===== config.mk =====
export PLATFORM = asap7
export DESIGN_NAME = alu_secuenciador
export DESIGN_NICKNAME = d
export VERILOG_FILES = /design/src/rtl/alu_pkg.sv /design/src/rtl/alu_secuenciador.sv
export SDC_FILE = /design/constraint.sdc
export NUM_CORES = 1
export LEC_CHECK = 0
export BUFFER_PORTS_ARGS = -buffer_cell BUFx2_ASAP7_75t_R
export CAP_MARGIN = 25
export CELL_PAD_IN_SITES_DETAIL_PLACEMENT = 2
export CELL_PAD_IN_SITES_GLOBAL_PLACEMENT = 2
export CORE_UTILIZATION = 35
export CORNER = WC
export CTS_BUF_LIST = BUFx2_ASAP7_75t_R BUFx4_ASAP7_75t_R BUFx8_ASAP7_75t_R
export DETAILED_ROUTE_END_ITERATION = 6
export PLACE_DENSITY = 0.81
export RECOVER_POWER = 25
export SKIP_CTS_REPAIR_TIMING = 1
export SYNTH_ARGS = -nofsm -noshare
export SYNTH_HDL_FRONTEND = slang
export SYNTH_SLANG_ARGS = --single-unit

===== constraint.sdc =====
# times in ps, capacitances in fF
create_clock -name clk -period 530 [get_ports clk]
set_input_delay 26.5 -clock clk [delete_from_list [all_inputs] [get_ports clk]]
set_output_delay 26.5 -clock clk [all_outputs]
set_load 5 [all_outputs]

===== src/rtl/alu_pkg.sv =====
// Shared definitions for the ALU command sequencer: opcodes, widths and FSM encoding.
package alu_pkg;

    localparam int unsigned DATA_W = 8;
    localparam int unsigned RES_W  = 16;

    localparam logic [2:0] OpSum = 3'b000;
    localparam logic [2:0] OpRes = 3'b001;
    localparam logic [2:0] OpPro = 3'b010;
    localparam logic [2:0] OpDiv = 3'b011;
    localparam logic [2:0] OpMod = 3'b100;
    localparam logic [2:0] OpAnd = 3'b101;
    localparam logic [2:0] OpOr  = 3'b110;
    localparam logic [2:0] OpXor = 3'b111;

    typedef enum logic [1:0] {
        StIdle,
        StDrive,
        StCapture,
        StResp
    } sec_state_e;

    function automatic logic is_div_zero(input logic [2:0] op, input logic [DATA_W-1:0] b);
        return ((op == OpDiv) || (op == OpMod)) && (b == '0);
    endfunction

    function automatic logic has_carry(input logic [2:0] op);
        return (op == OpSum) || (op == OpRes);
    endfunction

endpackage


===== src/rtl/alu_secuenciador.sv =====
// Registered command front end for the external combinational ALU.
// Optional operand chaining enabled by defining ALU_SEC_ENCADENA_EN.
module alu_secuenciador
    import alu_pkg::*;
#(
    parameter int unsigned ALU_LAT = 1,
    parameter int unsigned CNT_W   = 16
) (
    input  logic              clk,
    input  logic              rst_n,
    input  logic              cmd_valid,
    output logic              cmd_ready,
    input  logic [2:0]        cmd_op,
    input  logic [DATA_W-1:0] cmd_a,
    input  logic [DATA_W-1:0] cmd_b,
`ifdef ALU_SEC_ENCADENA_EN
    input  logic              cmd_encadena,
`endif
    output logic [2:0]        alu_op,
    output logic [DATA_W-1:0] alu_dato0,
    output logic [DATA_W-1:0] alu_dato1,
    input  logic [RES_W-1:0]  alu_resultado,
    output logic              rsp_valid,
    input  logic              rsp_ready,
    output logic [RES_W-1:0]  rsp_resultado,
    output logic              rsp_acarreo,
    output logic              rsp_cero,
    output logic              rsp_error,
    output logic [CNT_W-1:0]  op_count
);

    localparam logic [3:0] LatLast = 4'(ALU_LAT - 1);

    sec_state_e        state_q, state_d;
    logic [3:0]        cnt_q, cnt_d;
    logic [2:0]        alu_op_q;
    logic [DATA_W-1:0] alu_dato0_q, alu_dato1_q;
    logic [RES_W-1:0]  rsp_resultado_q;
    logic              rsp_acarreo_q, rsp_cero_q, rsp_error_q;
    logic [CNT_W-1:0]  op_count_q;
    logic              accept, div_zero, rsp_hs;
    logic [DATA_W-1:0] oper_a;

`ifdef ALU_SEC_ENCADENA_EN
    logic [DATA_W-1:0] ultimo_q;

    assign oper_a = cmd_encadena ? ultimo_q : cmd_a;

    // Error responses carry no result, so they must not disturb the chain.
    always_ff @(posedge clk or negedge rst_n) begin
        if (!rst_n) begin
            ultimo_q <= '0;
        end else if (rsp_hs && !rsp_error_q) begin
            ultimo_q <= rsp_resultado_q[DATA_W-1:0];
        end
    end
`else
    assign oper_a = cmd_a;
`endif

    assign div_zero = is_div_zero(cmd_op, cmd_b);

    always_comb begin
        state_d   = state_q;
        cnt_d     = cnt_q;
        cmd_ready = 1'b0;
        rsp_valid = 1'b0;
        accept    = 1'b0;
        rsp_hs    = 1'b0;
        unique case (state_q)
            StIdle: begin
                cmd_ready = 1'b1;
                if (cmd_valid) begin
                    accept  = 1'b1;
                    cnt_d   = '0;
                    state_d = div_zero ? StResp : StDrive;
                end
            end
            StDrive: begin
                cnt_d = cnt_q + 4'd1;
                if (cnt_q == LatLast) begin
                    state_d = StCapture;
                end
            end
            StCapture: begin
                state_d = StResp;
            end
            StResp: begin
                rsp_valid = 1'b1;
                if (rsp_ready) begin
                    rsp_hs  = 1'b1;
                    state_d = StIdle;
                end
            end
            default: state_d = StIdle;
        endcase
    end

    always_ff @(posedge clk or negedge rst_n) begin
        if (!rst_n) begin
            state_q         <= StIdle;
            cnt_q           <= '0;
            alu_op_q        <= '0;
            alu_dato0_q     <= '0;
            alu_dato1_q     <= '0;
            rsp_resultado_q <= '0;
            rsp_acarreo_q   <= 1'b0;
            rsp_cero_q      <= 1'b0;
            rsp_error_q     <= 1'b0;
            op_count_q      <= '0;
        end else begin
            state_q <= state_d;
            cnt_q   <= cnt_d;
            // A zero divisor is answered locally; the ALU inputs keep the previous command.
            if (accept && div_zero) begin
                rsp_resultado_q <= '0;
                rsp_acarreo_q   <= 1'b0;
                rsp_cero_q      <= 1'b0;
                rsp_error_q     <= 1'b1;
            end else if (accept) begin
                alu_op_q    <= cmd_op;
                alu_dato0_q <= oper_a;
                alu_dato1_q <= cmd_b;
            end
            if (state_q == StCapture) begin
                rsp_resultado_q <= alu_resultado;
                rsp_acarreo_q   <= has_carry(alu_op_q) & alu_resultado[DATA_W];
                rsp_cero_q      <= (alu_resultado == '0);
                rsp_error_q     <= 1'b0;
            end
            if (rsp_hs) begin
                op_count_q <= op_count_q + CNT_W'(1);
            end
        end
    end

    assign alu_op        = alu_op_q;
    assign alu_dato0     = alu_dato0_q;
    assign alu_dato1     = alu_dato1_q;
    assign rsp_resultado = rsp_resultado_q;
    assign rsp_acarreo   = rsp_acarreo_q;
    assign rsp_cero      = rsp_cero_q;
    assign rsp_error     = rsp_error_q;
    assign op_count      = op_count_q;

endmodule


===== asap7_excerpts/config.mk =====
# Excerpt of asap7/config.mk
# The design's config.mk overrides what is set with ?=.
export DONT_USE_CELLS          = *x1p*_ASAP7* *xp*_ASAP7*
export DONT_USE_CELLS          += SDF* ICG*
export MIN_ROUTING_LAYER       ?= M2
export MIN_CLK_ROUTING_LAYER   ?= M4
export MAX_ROUTING_LAYER       ?= M7

===== asap7_excerpts/tech.lef =====
# Excerpt of asap7/lef/asap7_tech_1x_201209.lef
LAYER M1
  TYPE ROUTING ;
  DIRECTION VERTICAL ;
  PITCH 0.036 ;
  WIDTH 0.018 ;
END M1
LAYER M2
  TYPE ROUTING ;
  DIRECTION HORIZONTAL ;
  WIDTH 0.018 ;
  PITCH 0.045 0.036 ;
END M2
LAYER M3
  TYPE ROUTING ;
  DIRECTION VERTICAL ;
  PITCH 0.036 ;
  WIDTH 0.018 ;
END M3
LAYER M4
  TYPE ROUTING ;
  DIRECTION HORIZONTAL ;
  PITCH 0.048 ;
  WIDTH 0.024 ;
END M4
LAYER M5
  TYPE ROUTING ;
  DIRECTION VERTICAL ;
  PITCH 0.048 ;
  WIDTH 0.024 ;
END M5
LAYER M6
  TYPE ROUTING ;
  DIRECTION HORIZONTAL ;
  PITCH 0.064 ;
  WIDTH 0.032 ;
END M6
LAYER M7
  TYPE ROUTING ;
  DIRECTION VERTICAL ;
  PITCH 0.064 ;
  WIDTH 0.032 ;
  TYPE ROUTING ;
  DIRECTION VERTICAL ;
END M7
# Excerpt of asap7/lef/asap7sc7p5t_28_R_1x_220121a.lef
SITE asap7sc7p5t
  CLASS CORE ;
  SIZE 0.054 BY 0.270 ;
END asap7sc7p5t

===== asap7_excerpts/setRC.tcl =====
# Excerpt of asap7/setRC.tcl
# kohm/um and fF/um, for estimates until the routed wires are extracted.
set_layer_rc -layer M2 -resistance 4.62311E-02 -capacitance 1.84542E-01
set_layer_rc -layer M3 -resistance 3.63251E-02 -capacitance 1.53955E-01
set_layer_rc -layer M4 -resistance 2.03083E-02 -capacitance 1.89434E-01
set_layer_rc -layer M5 -resistance 1.93005E-02 -capacitance 1.71593E-01
set_layer_rc -layer M6 -resistance 1.18619E-02 -capacitance 1.76146E-01
set_layer_rc -layer M7 -resistance 1.25311E-02 -capacitance 1.47030E-01
set_wire_rc -signal -resistance 3.23151E-02 -capacitance 1.73323E-01
set_wire_rc -clock -resistance 5.13971E-02 -capacitance 1.44549E-01

===== asap7_excerpts/cells.lib =====
/* An excerpt, not the whole library; the values are those that the flow read. It holds, for a
   selection of cell families, the type with the most instances after synthesis of run 1. It also
   covers part of the worst setup path after synthesis of run 1. Delay tables are given for some
   arcs of that path, cut to the rows and columns near its slews and loads. Of an arc's conditions,
   only those that set its delay on the path are kept. The other tables are samples, cut to their
   first index points. All files have the units and conditions of the first. Everything else is left
   out. */
/* asap7/lib/NLDM/asap7sc7p5t_AO_RVT_SS_nldm_211120.lib.gz */
library (asap7sc7p5t_AO_RVT_SS_nldm_211120) {
  delay_model : table_lookup;
  capacitive_load_unit (1,ff);
  leakage_power_unit : "1pW";
  time_unit : "1ps";
  voltage_unit : "1V";
  nom_temperature : 100;
  nom_voltage : 0.63;
  operating_conditions (PVT_0P63V_100C) {
    process : 1;
    temperature : 100;
    voltage : 0.63;
  }
  cell (AO21x1_ASAP7_75t_R) {
    area : 0.08748;
    leakage_power () {
      value : 1595.57;
    }
    pin (Y) {
      direction : output;
      function : "(A1 * A2) + (B)";
    }
    pin (A1) {
      direction : input;
      capacitance : 0.514506;
    }
    pin (A2) {
      direction : input;
      capacitance : 0.528252;
    }
    pin (B) {
      direction : input;
      capacitance : 0.529141;
    }
  }
}
/* asap7/lib/NLDM/asap7sc7p5t_INVBUF_RVT_SS_nldm_220122.lib.gz */
library (asap7sc7p5t_INVBUF_RVT_SS_nldm_211120) {
  power_lut_template (power_template_7x7_x1) {
    variable_1 : input_transition_time;
    variable_2 : total_output_net_capacitance;
  }
  cell (BUFx2_ASAP7_75t_R) {
    area : 0.0729;
    leakage_power () {
      value : 1885.9;
    }
    pin (Y) {
      direction : output;
      function : "A";
    }
    pin (A) {
      direction : input;
      capacitance : 0.5065;
    }
  }
  cell (INVx1_ASAP7_75t_R) {
    area : 0.04374;
    leakage_power () {
      value : 707.158;
    }
    pin (Y) {
      direction : output;
      function : "!A";
      internal_power () {
        related_pin : "A";
        rise_power (power_template_7x7_x1) {
          index_1 ("5, 10, 20");
          index_2 ("0.72, 1.44");
          values ( \
            "0.0958784, 0.0973585", \
            "0.0931376, 0.0952473", \
            "0.0899971, 0.0914557" \
          );
        }
      }
    }
    pin (A) {
      direction : input;
      capacitance : 0.578766;
    }
  }
}
/* asap7/lib/NLDM/asap7sc7p5t_SEQ_RVT_SS_nldm_220123.lib */
library (asap7sc7p5t_SEQ_RVT_SS_nldm_220123) {
  lu_table_template (delay_template_7x7) {
    variable_1 : input_net_transition;
    variable_2 : total_output_net_capacitance;
  }
  power_lut_template (passive_power_template_7x1) {
    variable_1 : input_transition_time;
  }
  cell (DFFASRHQNx1_ASAP7_75t_R) {
    area : 0.37908;
    leakage_power () {
      value : 4004.39;
    }
    pin (QN) {
      direction : output;
      function : "IQN";
      timing () {
        related_pin : "CLK";
        timing_sense : non_unate;
        timing_type : rising_edge;
        cell_fall (delay_template_7x7) {
          index_1 ("5, 10");
          index_2 ("1.44, 2.88, 5.76");
          values ( \
            "89.6984, 103.894, 124.444", \
            "91.5516, 105.75, 126.286" \
          );
        }
      }
    }
    pin (CLK) {
      direction : input;
      capacitance : 0.433982;
      internal_power () {
        when : "(!D * !RESETN * !SETN * !QN)";
        rise_power (passive_power_template_7x1) {
          index_1 ("5, 10, 20");
          values ( \
            "0.212268, 0.210696, 0.208206" \
          );
        }
      }
    }
    pin (D) {
      direction : input;
      capacitance : 0.527811;
    }
    pin (RESETN) {
      direction : input;
      capacitance : 0.704025;
    }
    pin (SETN) {
      direction : input;
      capacitance : 1.02641;
    }
    ff (IQN,IQNN) {
      clear : "!SETN";
      clocked_on : "CLK";
      next_state : "!D";
      preset : "!RESETN";
    }
  }
}
/* asap7/lib/NLDM/asap7sc7p5t_SIMPLE_RVT_SS_nldm_211120.lib.gz */
library (asap7sc7p5t_SIMPLE_RVT_SS_nldm_211120) {
  lu_table_template (delay_template_7x7_x1) {
    variable_1 : input_net_transition;
    variable_2 : total_output_net_capacitance;
  }
  cell (AND3x1_ASAP7_75t_R) {
    area : 0.08748;
    leakage_power () {
      value : 1507.8;
    }
    pin (Y) {
      direction : output;
      function : "(A * B * C)";
    }
    pin (A) {
      direction : input;
      capacitance : 0.548668;
    }
    pin (B) {
      direction : input;
      capacitance : 0.511133;
    }
    pin (C) {
      direction : input;
      capacitance : 0.510343;
    }
  }
  cell (OR3x1_ASAP7_75t_R) {
    area : 0.08748;
    pin (Y) {
      direction : output;
      function : "(A) + (B) + (C)";
      timing () {
        related_pin : "B";
        timing_sense : positive_unate;
        timing_type : combinational;
        cell_fall (delay_template_7x7_x1) {
          index_1 ("40, 80, 160");
          index_2 ("0.72, 1.44");
          values ( \
            "49.9718, 55.5064", \
            "57.4705, 63.2275", \
            "68.266, 74.3146" \
          );
        }
      }
    }
    pin (A) {
      direction : input;
      capacitance : 0.549179;
    }
    pin (B) {
      direction : input;
      capacitance : 0.510903;
    }
    pin (C) {
      direction : input;
      capacitance : 0.511424;
    }
  }
  cell (OR4x2_ASAP7_75t_R) {
    area : 0.11664;
    pin (Y) {
      direction : output;
      function : "(A) + (B) + (C) + (D)";
      timing () {
        related_pin : "C";
        timing_sense : positive_unate;
        timing_type : combinational;
        cell_fall (delay_template_7x7_x1) {
          index_1 ("20, 40, 80");
          index_2 ("2.88, 5.76, 11.52");
          values ( \
            "79.7931, 91.2368, 109.485", \
            "83.1875, 94.6419, 112.905", \
            "90.0424, 101.42, 119.74" \
          );
        }
      }
    }
    pin (A) {
      direction : input;
      capacitance : 0.552405;
    }
    pin (B) {
      direction : input;
      capacitance : 0.507768;
    }
    pin (C) {
      direction : input;
      capacitance : 0.505396;
    }
    pin (D) {
      direction : input;
      capacitance : 0.523285;
    }
  }
  cell (OR5x2_ASAP7_75t_R) {
    area : 0.13122;
    pin (Y) {
      direction : output;
      function : "(A) + (B) + (C) + (D) + (E)";
      timing () {
        related_pin : "E";
        timing_sense : positive_unate;
        timing_type : combinational;
        cell_fall (delay_template_7x7_x1) {
          index_1 ("20, 40");
          index_2 ("2.88, 5.76, 11.52");
          values ( \
            "97.9336, 110.562, 130.399", \
            "101.055, 113.648, 133.509" \
          );
        }
      }
    }
    pin (A) {
      direction : input;
      capacitance : 0.482378;
    }
    pin (B) {
      direction : input;
      capacitance : 0.432073;
    }
    pin (C) {
      direction : input;
      capacitance : 0.430421;
    }
    pin (D) {
      direction : input;
      capacitance : 0.432765;
    }
    pin (E) {
      direction : input;
      capacitance : 0.470521;
    }
  }
  cell (XNOR2x1_ASAP7_75t_R) {
    area : 0.17496;
    pin (Y) {
      direction : output;
      function : "(A * B) + (!A * !B)";
      timing () {
        related_pin : "B";
        timing_sense : negative_unate;
        timing_type : combinational;
        when : "!A";
        cell_rise (delay_template_7x7_x1) {
          index_1 ("20, 40");
          index_2 ("0.72, 1.44");
          values ( \
            "18.6137, 23.3377", \
            "22.6811, 28.1263" \
          );
        }
      }
    }
    pin (A) {
      direction : input;
      capacitance : 1.3931;
    }
    pin (B) {
      direction : input;
      capacitance : 1.40192;
    }
  }
}

# The excerpt's cells in the synthesized netlist of run 1
[synth_cells_by_type]
columns = ["cell_type", "n", "total_area_um2"]
rows = [
  ["INVx1", 66, 2.887],
  ["DFFASRHQNx1", 60, 22.745],
  ["BUFx2", 29, 2.114],
  ["AO21x1", 22, 1.925],
  ["AND3x1", 18, 1.575],
  ["OR3x1", 11, 0.962],
  ["OR4x2", 3, 0.350],
  ["XNOR2x1", 2, 0.350],
  ["OR5x2", 1, 0.131],
  ["other types (17)", 72, 8.442],
  ["total", 284, 41.480],
]

# Worst setup path after synthesis of run 1, arc by arc
# Ideal clock, no wire load.
[synth_path_start]
path_kind = "reg-to-reg"
launch_clock_arrival_ps = 0.0
[synth_path_arcs]
columns = ["cell_type", "pins", "edge_in_out", "input_slew_ps", "load_cap_fF", "cell_delay_ps"]
rows = [
  ["DFFASRHQNx1", "CLK to QN", "rise to fall", 0.0, 2.77, 100.9],
  ["OR3x1", "B to Y", "fall to fall", 58.9, 1.42, 59.0],
  ["OR5x2", "E to Y", "fall to fall", 26.8, 3.19, 100.3],
  ["OR4x2", "C to Y", "fall to fall", 43.0, 3.15, 84.8],
  ["OR5x1", "E to Y", "fall to fall", 37.7, 1.40, 83.1],
  ["XNOR2x1", "B to Y", "fall to rise", 34.2, 0.53, 20.1],
]
[synth_capture]
arrival_ps = 448.3
required_ps = 490.2
slack_ps = 41.9

==> summary.md, run 1 <==
| Metric | Value |
|---|---|
| Status | `complete, no violations` |
| Routed WL per cell | `2.00 µm` |
| GRT M3 Usage | `between 10% and 20%` |
| DP Wirelength | `707 µm` |
| Crit Path Category | `reg -> reg` |
| First-pass GRT wire length | `1510 µm` |
| CP Launch Type | `flip-flop` |
| Measured slew at the worst slew-check pin | `about 310 ps` |
| DIE AREA | `166 µm²` |
| Core Area | `117 µm²` |
| Fill cells | `approximately 820` |
| Main combinational cell family by area after synthesis | `compound AO/OA/AOI/OAI gates` |
| Busiest grt layer | `M3` |
| Compound-Gate Fraction of Synth Area | `14.4%` |
| Leading area contributor after synthesis | `DFFASRHQNx1` |
| Initial Utilization | `35.4%` |
| FP Rows | `40` |
| Worst Path Required | `between 500 and 600 ps` |
| Max Freq | `2.08 GHz` |
| Post-synthesis xor/xnor area fraction | `5.48%` |
| Post-DR vias/cell | `5.95` |
| Clock share of power | `13.5%` |
| Max Root-Sink Buffers | `2` |
| Critical path arrival | `539 ps` |
| Distinct cells, synth | `26` |
| Setup tns final | `0 ps` |
| Adder-Cell Fraction of Synth Area | `0%` |
| Cells along the critical path | `OR3x1 > OR5x2 > OR4x2 > OR5x1 > XNOR2x1` |
| Via count | `3387` |
| Port Buf Inserts | `94` |
| Grt total ovfl | `0` |
| Yosys warns | `1` |
| Most common cell after layout, fill and taps aside | `BUFx2` |
| Largest net degree at the start of global routing | `50` |
| CTS Root Cell | `BUFx4` |
| Clock-pin slew on the worst setup and hold paths | `36 ps` |
| Pwr/cell area | `9480 nW/µm²` |
| GRT Resource Usage Total | `7.12%` |
| Multi-input logic area | `about 14 µm²` |
| Share of cells above drive strength 1 | `a little over two fifths` |
| Fin crit share | `about nine tenths` |
| #FFs+latches synth | `60` |
| Top cell type's share of synthesized area | `54.8%` |
| Synth top area cells | `DFFASRHQNx1 55%, INVx1 7.0%, BUFx2 5.1%` |
| Slowest CP cell | `OR5x2` |
| Slew Limit Fails | `0` |
| Commonest cells after routing, fill and taps aside | `159 x BUFx2, 66 x INVx1, 60 x DFFASRHQNx1, 60 x TIEHIx1, 22 x AO21x1` |
| GR Util M4 | `2.66%` |
| ANT cells | `0` |
| Peak VDD IR | `4.16 mV` |
| Register area | `22.7 µm²` |
| Total of max-cap violations | `0` |
| Switch share | `43.6%` |
| Worst-Skew Late Latency | `91 ps` |
| Worst Clk Skew | `6.36 ps` |
| Critical path's largest stage delay | `roughly 100 ps` |
| Die width | `12.9 µm` |
| Cell Int Power | `0.306 mW` |
| GP Congestion | `0.544` |
| Cell area after synthesis | `about 41 µm²` |
| RSZ-0062 raised after global routing | `no` |
| Sequential share of the synthesized area | `54.8%` |
| # H-tree levels | `3` |
| Drt first pass iters | `4` |
| Vias in the first global route | `3200` |
| Total Wirelength | `1140 µm` |
| Seq pwr share | `between 30% and 40%` |
| Final Hold Fails | `0` |
| Simple-Gate Fraction of Synth Area | `13.1%` |
| Clock Sinks | `60` |
| Fin util | `49.0%` |
| Combinational share of power | `52.0%` |
| Worst Path Buf+Inv | `0` |
| Setup-failing EPs final | `0` |
| P_sw | `0.238 mW` |
| DR iter-0 viols | `108` |
| Cells after Synth | `284` |
| Slew headroom | `2.79%` |
| Cells after DPL | `496` |
| Final hold slack | `4.44 ps` |
| Non-filler cells, final | `569` |
| Leakage Power | `506 nW` |
| # DRC | `0` |
| Synth Area per Inst | `between 0.1 and 0.15 µm²` |
| CP max FO | `5` |
| Critical path capture point type | `flip-flop` |
| Total CTS buffers | `9` |
| Post-route ant nets | `0` |
| Final net count | `about 520` |
| Post-layout min period | `480 ps` |
| M2 usage | `about 14%` |
| Worst hold path class | `in -> reg` |
| Io pins | `95` |
| Top Family by Delay on Critical Path | `simple AND/OR/NAND/NOR gates` |
| Die H | `12.9 µm` |
| Area Overhead vs Synth | `38.5%` |
| TritonCTS clock tree | `done` |
==> area by class of cell <==
class / instances / area share [%]
Clock inverter: 6 / 0.812
Sequential cell: 60 / 39.6
Timing Repair Buffer: 159 / 20.2
Clock buffer: 10 / 1.90
Tap cell: 80 / 4.06
Tie cell: 60 / 4.57
Multi-Input combinational cell: 128 / 23.8
Inverter: 66 / 5.03
==> sequential cells by signal, indices dropped and copies added (netlist names), 2 cells and up <==
name           flops
op_count          16
rsp_resultado     16
alu_dato0          8
alu_dato1          8
cnt_q              4
alu_op             3
state_q            2
==> logic make-up (layout without fill, tap and decap cells) <==
| family | Yosys count | in the layout |
|---|---|---|
| other | 1 | 60 |
| XOR/XNOR | 14 | 14 |
| flip-flops | 60 | 60 |
| AND/OR/NAND/NOR | 57 | 57 |
| buffers and inverters | 95 | 241 |
| AO/OA/AOI/OAI | 57 | 57 |
==> final timing paths <==
path	from	endpoint	slack (ps)	depth (start not counted)
worst min register to register	rsp_error$_DFFE_PN0P_	rsp_error$_DFFE_PN0P_	84	1
worst max register to register	op_count[1]$_DFFE_PN0P_	op_count[15]$_DFFE_PN0P_	50	5
max in group asynchronous	rst_n	alu_dato1[0]$_DFFE_PN0P_	309	4
min in group asynchronous	rst_n	rsp_resultado[3]$_DFFE_PN0P_	42	3
worst max-delay path	op_count[1]$_DFFE_PN0P_	op_count[15]$_DFFE_PN0P_	50	5
worst min-delay path	cmd_a[7]	alu_dato0[7]$_DFFE_PN0P_	4	4
==> metrics by stage <==
| stage | instance area (µm²) | power, mW | setup slack, ps |
|---|---|---|---|
| 2_1_floorplan | 44.1 | 0.412 | 41.9 |
| 3_3_place_gp | 51.7 | 0.461 | 58.4 |
| 3_5_place_dp | 51.7 | 0.464 | 51.1 |
| 4_1_cts | 53.3 | 0.536 | 48.5 |
| 5_1_grt | 57.4 | 0.566 | 37.3 |
| 6_report | 57.4 | 0.544 | 49.9 |
==> layer usage <==
| layer | wire length [µm] | vias to the layer above |
|---|---|---|
| M4 | 79 | 76 |
| M1 | - | 1258 |
| M3 | 630 | 194 |
| M2 | 373 | 1859 |
| M7 | 0 | - |
| M6 | 0 | 0 |
| M5 | 55 | 0 |
==> worst min-delay path, stage by stage <==
cell and delay, ps:
BUFx2 23, BUFx2 26, AND3x1 21, AO21x1 26
==> cells in the mapped netlist, drive strengths merged <==
master	instances
INV	66
DFFASRHQN	60
BUF	29
AO21	22
AND3	18
AO32	17
XNOR2	13
OR3	11
OA21	8
OR5	7
OR4	6
AND2	5
OAI21	5
NAND2	4
NOR2	3
AND4	2
OAI22	2
AOI21	1
NAND3	1
OA211	1
OA22	1
TIEHI	1
XOR2	1
==> power groups by stage <==
stage                     Sequential (mW)  Clock (mW)  Combinational (mW)
after floorplan                     0.187           0               0.225
after global placement              0.189           0               0.272
after detailed placement            0.190           0               0.275
after CTS                           0.187      0.0736               0.276
after global routing                0.191      0.0782               0.297
final                               0.188      0.0734               0.283
Note: power is estimated with default switching activity, not from simulation.
==> run 2, diff against run 1 <==
MAX_ROUTING_LAYER = M5   (was unset)
==> run 2 against run 1 <==
  * Clock-buffer cell count up 1
  * Sequential share of layout area rose by 0.15 points
  * Largest cell class unchanged
  * Clock skew decreased by 1.4 ps
  * Via count decreased by 0.80%
==> summary.md, run 2 (same netlist as run 1, synthesis figures left out) <==
| Metric | Value |
|---|---|
| Status | `complete, no violations` |
| Capturing point of the worst reg2reg path | `op_count[15]$_DFFE_PN0P_` |
| Die H | `12.9 µm (unchanged)` |
| Clock-pin slew on the worst setup and hold paths | `30 ps (-5 ps)` |
| Drt first pass iters | `2 (-2)` |
| Worst-Skew Late Latency | `88 ps (-3 ps)` |
| Total CTS buffers | `9 (unchanged)` |
| Total of max-cap violations | `0 (unchanged)` |
| Final Hold Fails | `0 (unchanged)` |
| Reg2Reg Depth | `5 (unchanged)` |
| Post-layout min period | `481 ps (+0.851 ps)` |
| Worst hold path class | `in -> reg` |
| Slew headroom | `13.5% (+11 points)` |
| ANT cells | `0 (unchanged)` |
| Area Overhead vs Synth | `37.9%` |
| Post-DR vias/cell | `5.93 (-0.45%)` |
| Hold depth | `3 (-1)` |
| CP Launch Type | `flip-flop` |
| Worst Setup SP | `op_count[1]$_DFFE_PN0P_` |
| Min-delay src | `alu_resultado[11]` |
| DP Wirelength | `706 µm (-0.13%)` |
| Post-route ant nets | `0 (unchanged)` |
| Crit Path Category | `reg -> reg` |
| Slowest CP cell | `OR5x2` |
| Initial Utilization | `35.4% (unchanged)` |
| Fin crit share | `90.7% (+0.16 points)` |
| Worst Path Required | `588 ps (about the same)` |
| Peak VDD IR | `4.25 mV (+2.2%)` |
| Clock Sinks | `60 (unchanged)` |
| Top Family by Delay on Critical Path | `simple AND/OR/NAND/NOR gates` |
| DIE AREA | `166 µm² (unchanged)` |
| Setup tns final | `0 ps (unchanged)` |
| Final net count | `521 (-0.38%)` |
| Routed WL per cell | `1.92 µm (-4.0%)` |
| Top Layer Used | `M5` |
| Final hold slack | `3.41 ps (-1.02 ps)` |
| Share of cells above drive strength 1 | `41.9% (-0.24 points)` |
| Largest net degree at the start of global routing | `50 (unchanged)` |
| M4 routed WL | `65 µm (-18%)` |
| FP Rows | `40 (unchanged)` |
| Core Area | `117 µm² (unchanged)` |
| CP max FO | `5 (unchanged)` |
| Cells along the critical path | `OR3x1 > OR5x2 > OR4x2 > OR5x1 > XNOR2x1` |
| # H-tree levels | `3 (unchanged)` |
| Critical path's largest stage delay | `102 ps (about the same)` |
| Reg2reg setup slack | `49 ps (about the same)` |
| Port Buf Inserts | `94 (unchanged)` |
| R2R Path Start | `op_count[1]$_DFFE_PN0P_` |
| Slew Limit Fails | `0 (unchanged)` |
| Max Freq | `2.08 GHz (-0.18%)` |
| Total Wirelength | `1090 µm (-4.3%)` |
| Via count | `3360 (-0.80%)` |
| Io pins | `95 (unchanged)` |
| Most common cell after layout, fill and taps aside | `BUFx2` |
| Hold EP | `rsp_resultado[11]$_DFFE_PN0P_` |
| GP Congestion | `0.573 (+5.2%)` |
| Critical path arrival | `539 ps (about the same)` |
| Worst Clk Skew | `4.98 ps (-1.38 ps)` |
| Die width | `12.9 µm (unchanged)` |
| Grt total ovfl | `0 (unchanged)` |
| # DRC | `0 (unchanged)` |
| Measured slew at the worst slew-check pin | `277 ps (-34.3 ps)` |
| RSZ-0062 raised after global routing | `no` |
| Worst Path Buf+Inv | `0 (unchanged)` |
| First-pass GRT wire length | `1470 µm (-2.9%)` |
| Pwr/cell area | `9410 nW/µm² (-0.73%)` |
| Max Root-Sink Buffers | `2 (unchanged)` |
| Commonest cells after routing, fill and taps aside | `158 x BUFx2, 66 x INVx1, 60 x DFFASRHQNx1, 60 x TIEHIx1, 22 x AO21x1` |
| TritonCTS clock tree | `done` |
| Final instance area | `57.2 µm² (-0.38%)` |
| DR iter-0 viols | `66 (-39%)` |
| Vias in the first global route | `3151 (-1.5%)` |
| GRT Resource Usage Total | `9.05% (+1.9 points)` |
| DRT M2 WL | `373 µm (unchanged)` |
| Leakage Power | `503 nW (-0.74%)` |
| Setup-failing EPs final | `0 (unchanged)` |
| WL M3 | `588 µm (-6.7%)` |
| Critical path capture point type | `flip-flop` |
| CTS Root Cell | `BUFx4` |
| Area of placed instances | `51.7 µm² (unchanged)` |
| Total power | `0.538 mW (-1.1%)` |
[run 2: cell count changes in the layout (fill, tap and decap cells not counted), sizes merged]
| cell | before | now |
|---|---|---|
| BUF | 169 | 168 |
| INV | 72 | 71 |
[run 2: power breakdown]
| group | internal, mW | total [mW] | switching (mW) | leakage, nW |
|---|---|---|---|---|
| sequential | 0.164 | 0.188 | 0.0236 | 140 |
| combinational | 0.110 | 0.281 | 0.171 | 339 |
| clock | 0.0324 | 0.0698 | 0.0373 | 23.3 |
[run 2: worst max-delay path by stage]
| stage | slack [ps] | cells after the start | endpoint |
|---|---|---|---|
| 6_report | 49 | 5 | op_count[15]$_DFFE_PN0P_ |
| 3_5_place_dp | 49 | 5 | op_count[15]$_DFFE_PN0P_ |
| 4_1_cts | 46 | 5 | op_count[15]$_DFFE_PN0P_ |
| 5_1_grt | 37 | 5 | op_count[15]$_DFFE_PN0P_ |
| 3_3_place_gp | 59 | 5 | op_count[15]$_DFFE_PN0P_ |
| 2_1_floorplan | 42 | 5 | op_count[15]$_DFFE_PN0P_ |
[run 2: layout make-up]
class / count / area, µm²
clock inverters: 5 / 0.321
fillers: 841 / 60.0
inverters: 66 / 2.89
clock buffers: 11 / 1.17
tie cells: 60 / 2.62
flip-flops and latches: 60 / 22.7
well taps: 80 / 2.33
multi-input cells: 128 / 13.7
repair buffers: 157 / 11.4
[run 2: layer usage]
layer,up-vias,global-route usage [%]
M2,1869,13.4
M4,80,2.71
M1,1255,-
M3,156,14.3
M6,0,-
M7,-,-
M5,0,3.70
[run 2: metrics by stage]
| step | utilization (%) | setup slack (ps) | cells |
|---|---|---|---|
| 2_1_floorplan | - | 41.9 | 343 |
| 3_3_place_gp | 44.1 | 58.7 | 496 |
| 3_5_place_dp | 44.1 | 49.3 | 496 |
| 4_1_cts | 45.4 | 46.3 | 512 |
| 5_1_grt | 48.8 | 37.1 | 567 |
| 6_report | 48.8 | 49.1 | 567 |
[run 2: worst reg2reg max path, stage delays in order (launching register included)]
cell and delay [ps]:
DFFASRHQNx1 97, OR3x1 57, OR5x2 102, OR4x2 89, OR5x1 85, XNOR2x1 21
==> run 3, diff against run 2 <==
CTS_CLUSTER_SIZE = 14   (was unset)
clock period = 523 ps   (was 530 ps; I/O delays follow)
==> run 3 against run 2 <==
  * The run now ends with slew limit unresolved
  * Wire length decreased by 0.28%
  * First-iteration DRC count fell by 18%
  * Flip-flop and latch count unchanged
  * Sequential power about the same
  * Clock skew up 0.98 ps
  * Setup slack got worse by 6.8 ps
  * Critical path type unchanged
  * Critical endpoint unchanged
==> summary.md, run 3 (same netlist as run 1, synthesis figures left out) <==
| Metric | Value |
|---|---|
| Status | `finished with violations` |
| Clock-pin slew on the worst setup and hold paths | `29 ps (about the same)` |
| Fin crit share | `91.9% (+1.2 points)` |
| Drt first pass iters | `3 (+1)` |
| Vias in the first global route | `3179 (+0.89%)` |
| Max Root-Sink Buffers | `2 (unchanged)` |
| Total CTS buffers | `9 (unchanged)` |
| Critical path arrival | `540 ps (about the same)` |
| Total power | `0.541 mW (+0.42%)` |
| Worst hold path class | `in -> reg` |
| Pwr/cell area | `9470 nW/µm² (+0.60%)` |
| Port Buf Inserts | `94 (unchanged)` |
| Setup-failing EPs final | `0 (unchanged)` |
| Seq pwr share | `35.2% (+0.4 points)` |
| Largest net degree at the start of global routing | `50 (unchanged)` |
| Final net count | `522 (+0.19%)` |
| ANT cells | `0 (unchanged)` |
| Multi-input logic area | `13.7 µm² (unchanged)` |
| Routed WL per cell | `1.92 µm (-0.28%)` |
| CP Launch Type | `flip-flop` |
| Initial Utilization | `35.4% (unchanged)` |
| Hold depth | `3 (unchanged)` |
| Clock Sinks | `60 (unchanged)` |
| Measured slew at the worst slew-check pin | `329 ps (+52.1 ps)` |
| Setup slack after layout | `42.3 ps (-6.79 ps)` |
| Die width | `12.9 µm (unchanged)` |
| Fill cells | `824 (-2.0%)` |
| Hold EP | `rsp_resultado[8]$_DFFE_PN0P_` |
| RSZ-0062 raised after global routing | `no` |
| TritonCTS clock tree | `done` |
| FP Rows | `40 (unchanged)` |
| Slew headroom | `-2.77% (-16 points)` |
| Total Wirelength | `1090 µm (-0.28%)` |
| Pre-CTS setup slack | `41.8 ps (-7.51 ps)` |
| Most common cell after layout, fill and taps aside | `BUFx2` |
| Share of cells above drive strength 1 | `41.9% (unchanged)` |
| Leakage Power | `500 nW (-0.52%)` |
| Reg2reg setup slack | `42 ps (-7 ps)` |
| Area Overhead vs Synth | `37.7%` |
| Final instance area | `57.1 µm² (-0.18%)` |
| Clock share of power | `12.1% (-0.9 points)` |
| GRT Resource Usage Total | `9.37% (+0.32 points)` |
| Grt total ovfl | `0 (unchanged)` |
| # H-tree levels | `3 (unchanged)` |
| Worst-Skew Late Latency | `88 ps (about the same)` |
| Combinational share of power | `52.7% (+0.5 points)` |
| Worst Setup SP | `op_count[2]$_DFFE_PN0P_` |
| CP max FO | `5 (unchanged)` |
| Worst Clk Skew | `5.96 ps (+0.980 ps)` |
| Commonest cells after routing, fill and taps aside | `161 x BUFx2, 66 x INVx1, 60 x DFFASRHQNx1, 60 x TIEHIx1, 22 x AO21x1` |
| Core Area | `117 µm² (unchanged)` |
| Max Freq | `2.08 GHz (about the same)` |
| Reg2Reg Depth | `5 (unchanged)` |
| GP Congestion | `0.576 (+0.63%)` |
| R2R Path Start | `op_count[2]$_DFFE_PN0P_` |
| # DRC | `0 (unchanged)` |
| Failing checks | `slew limit` |
| Via count | `3267 (-2.8%)` |
| Cell Int Power | `0.307 mW (+0.33%)` |
| Post-layout min period | `481 ps (-0.212 ps)` |
| Area of placed instances | `51.7 µm² (unchanged)` |
| CTS Root Cell | `BUFx4` |
| Peak VDD IR | `4.03 mV (-5.3%)` |
| Slew Limit Fails | `48 (+48)` |
| Io pins | `95 (unchanged)` |
| Register area | `22.7 µm² (unchanged)` |
| Capturing point of the worst reg2reg path | `op_count[15]$_DFFE_PN0P_` |
| First-pass GRT wire length | `1510 µm (+2.6%)` |
| Setup tns final | `0 ps (unchanged)` |
| DIE AREA | `166 µm² (unchanged)` |
| Min-delay src | `alu_resultado[8]` |
| Total of max-cap violations | `0 (unchanged)` |
| Switch share | `43.1% (+0.053 points)` |
| Post-route ant nets | `0 (unchanged)` |
| Critical path capture point type | `flip-flop` |
| Post-DR vias/cell | `5.76 (-2.8%)` |
| Worst Path Required | `582 ps (-6 ps)` |
| DP Wirelength | `724 µm (+2.6%)` |
| DR iter-0 viols | `54 (-18%)` |
| P_sw | `0.233 mW (+0.55%)` |
| Crit Path Category | `reg -> reg` |
| Final Hold Fails | `0 (unchanged)` |
| Die H | `12.9 µm (unchanged)` |
-- run 3: cell count changes in the layout (fill, tap and decap cells not counted), sizes merged --
cell	previous run	this run
BUF	168	170
INV	71	69
-- run 3: worst max-delay path, stage by stage (launching register included) --
cell and delay, ps:
DFFASRHQNx1 97, OR3x1 57, OR5x2 104, OR4x2 90
OR5x1 85, XNOR2x1 20
-- run 3: worst max path at each step --
| stage | end | cells after the start | slack, ps |
|---|---|---|---|
| 5_1_grt | op_count[15]$_DFFE_PN0P_ | 5 | 34 |
| 6_report | op_count[15]$_DFFE_PN0P_ | 5 | 42 |
| 3_3_place_gp | op_count[15]$_DFFE_PN0P_ | 5 | 51 |
| 2_1_floorplan | op_count[15]$_DFFE_PN0P_ | 5 | 35 |
| 3_5_place_dp | op_count[15]$_DFFE_PN0P_ | 5 | 42 |
| 4_1_cts | op_count[15]$_DFFE_PN0P_ | 5 | 41 |
-- run 3: per-layer routing --
metal | up-vias | GRT usage, % | wire length (µm)
M5 | 0 | 3.95 | 66
M3 | 167 | 14.8 | 593
M2 | 1772 | 14.0 | 360
M4 | 73 | 2.49 | 66
M7 | - | - | 0
M6 | 0 | - | 0
M1 | 1255 | - | -
-- run 3: metrics by stage --
stage / hold WS, ps / utilization, % / cells
finish: 6.72 / 48.7 / 567
global route: 1.25 / 48.7 / 567
CTS: -28.2 / 45.2 / 511
detailed placement: 71.5 / 44.1 / 496
global placement: 70.5 / 44.1 / 496
floorplan: -2.10 / - / 343
-- run 3: power groups by stage --
stage / clock network, mW / logic [mW] / registers (mW)
detailed placement: 0 / 0.279 / 0.192
global placement: 0 / 0.275 / 0.191
global route: 0.0709 / 0.299 / 0.194
CTS: 0.0663 / 0.280 / 0.190
finish: 0.0656 / 0.285 / 0.190
floorplan: 0 / 0.228 / 0.189
-- run 3: layout make-up --
cell class | instances | area share, %
clock buffers | 12 | 1.99
clock inverters | 3 | 0.306
inverters | 66 | 5.05
multi-input cells | 128 | 24.0
flip-flops and latches | 60 | 39.8
well taps | 80 | 4.08
tie cells | 60 | 4.60
repair buffers | 158 | 20.2
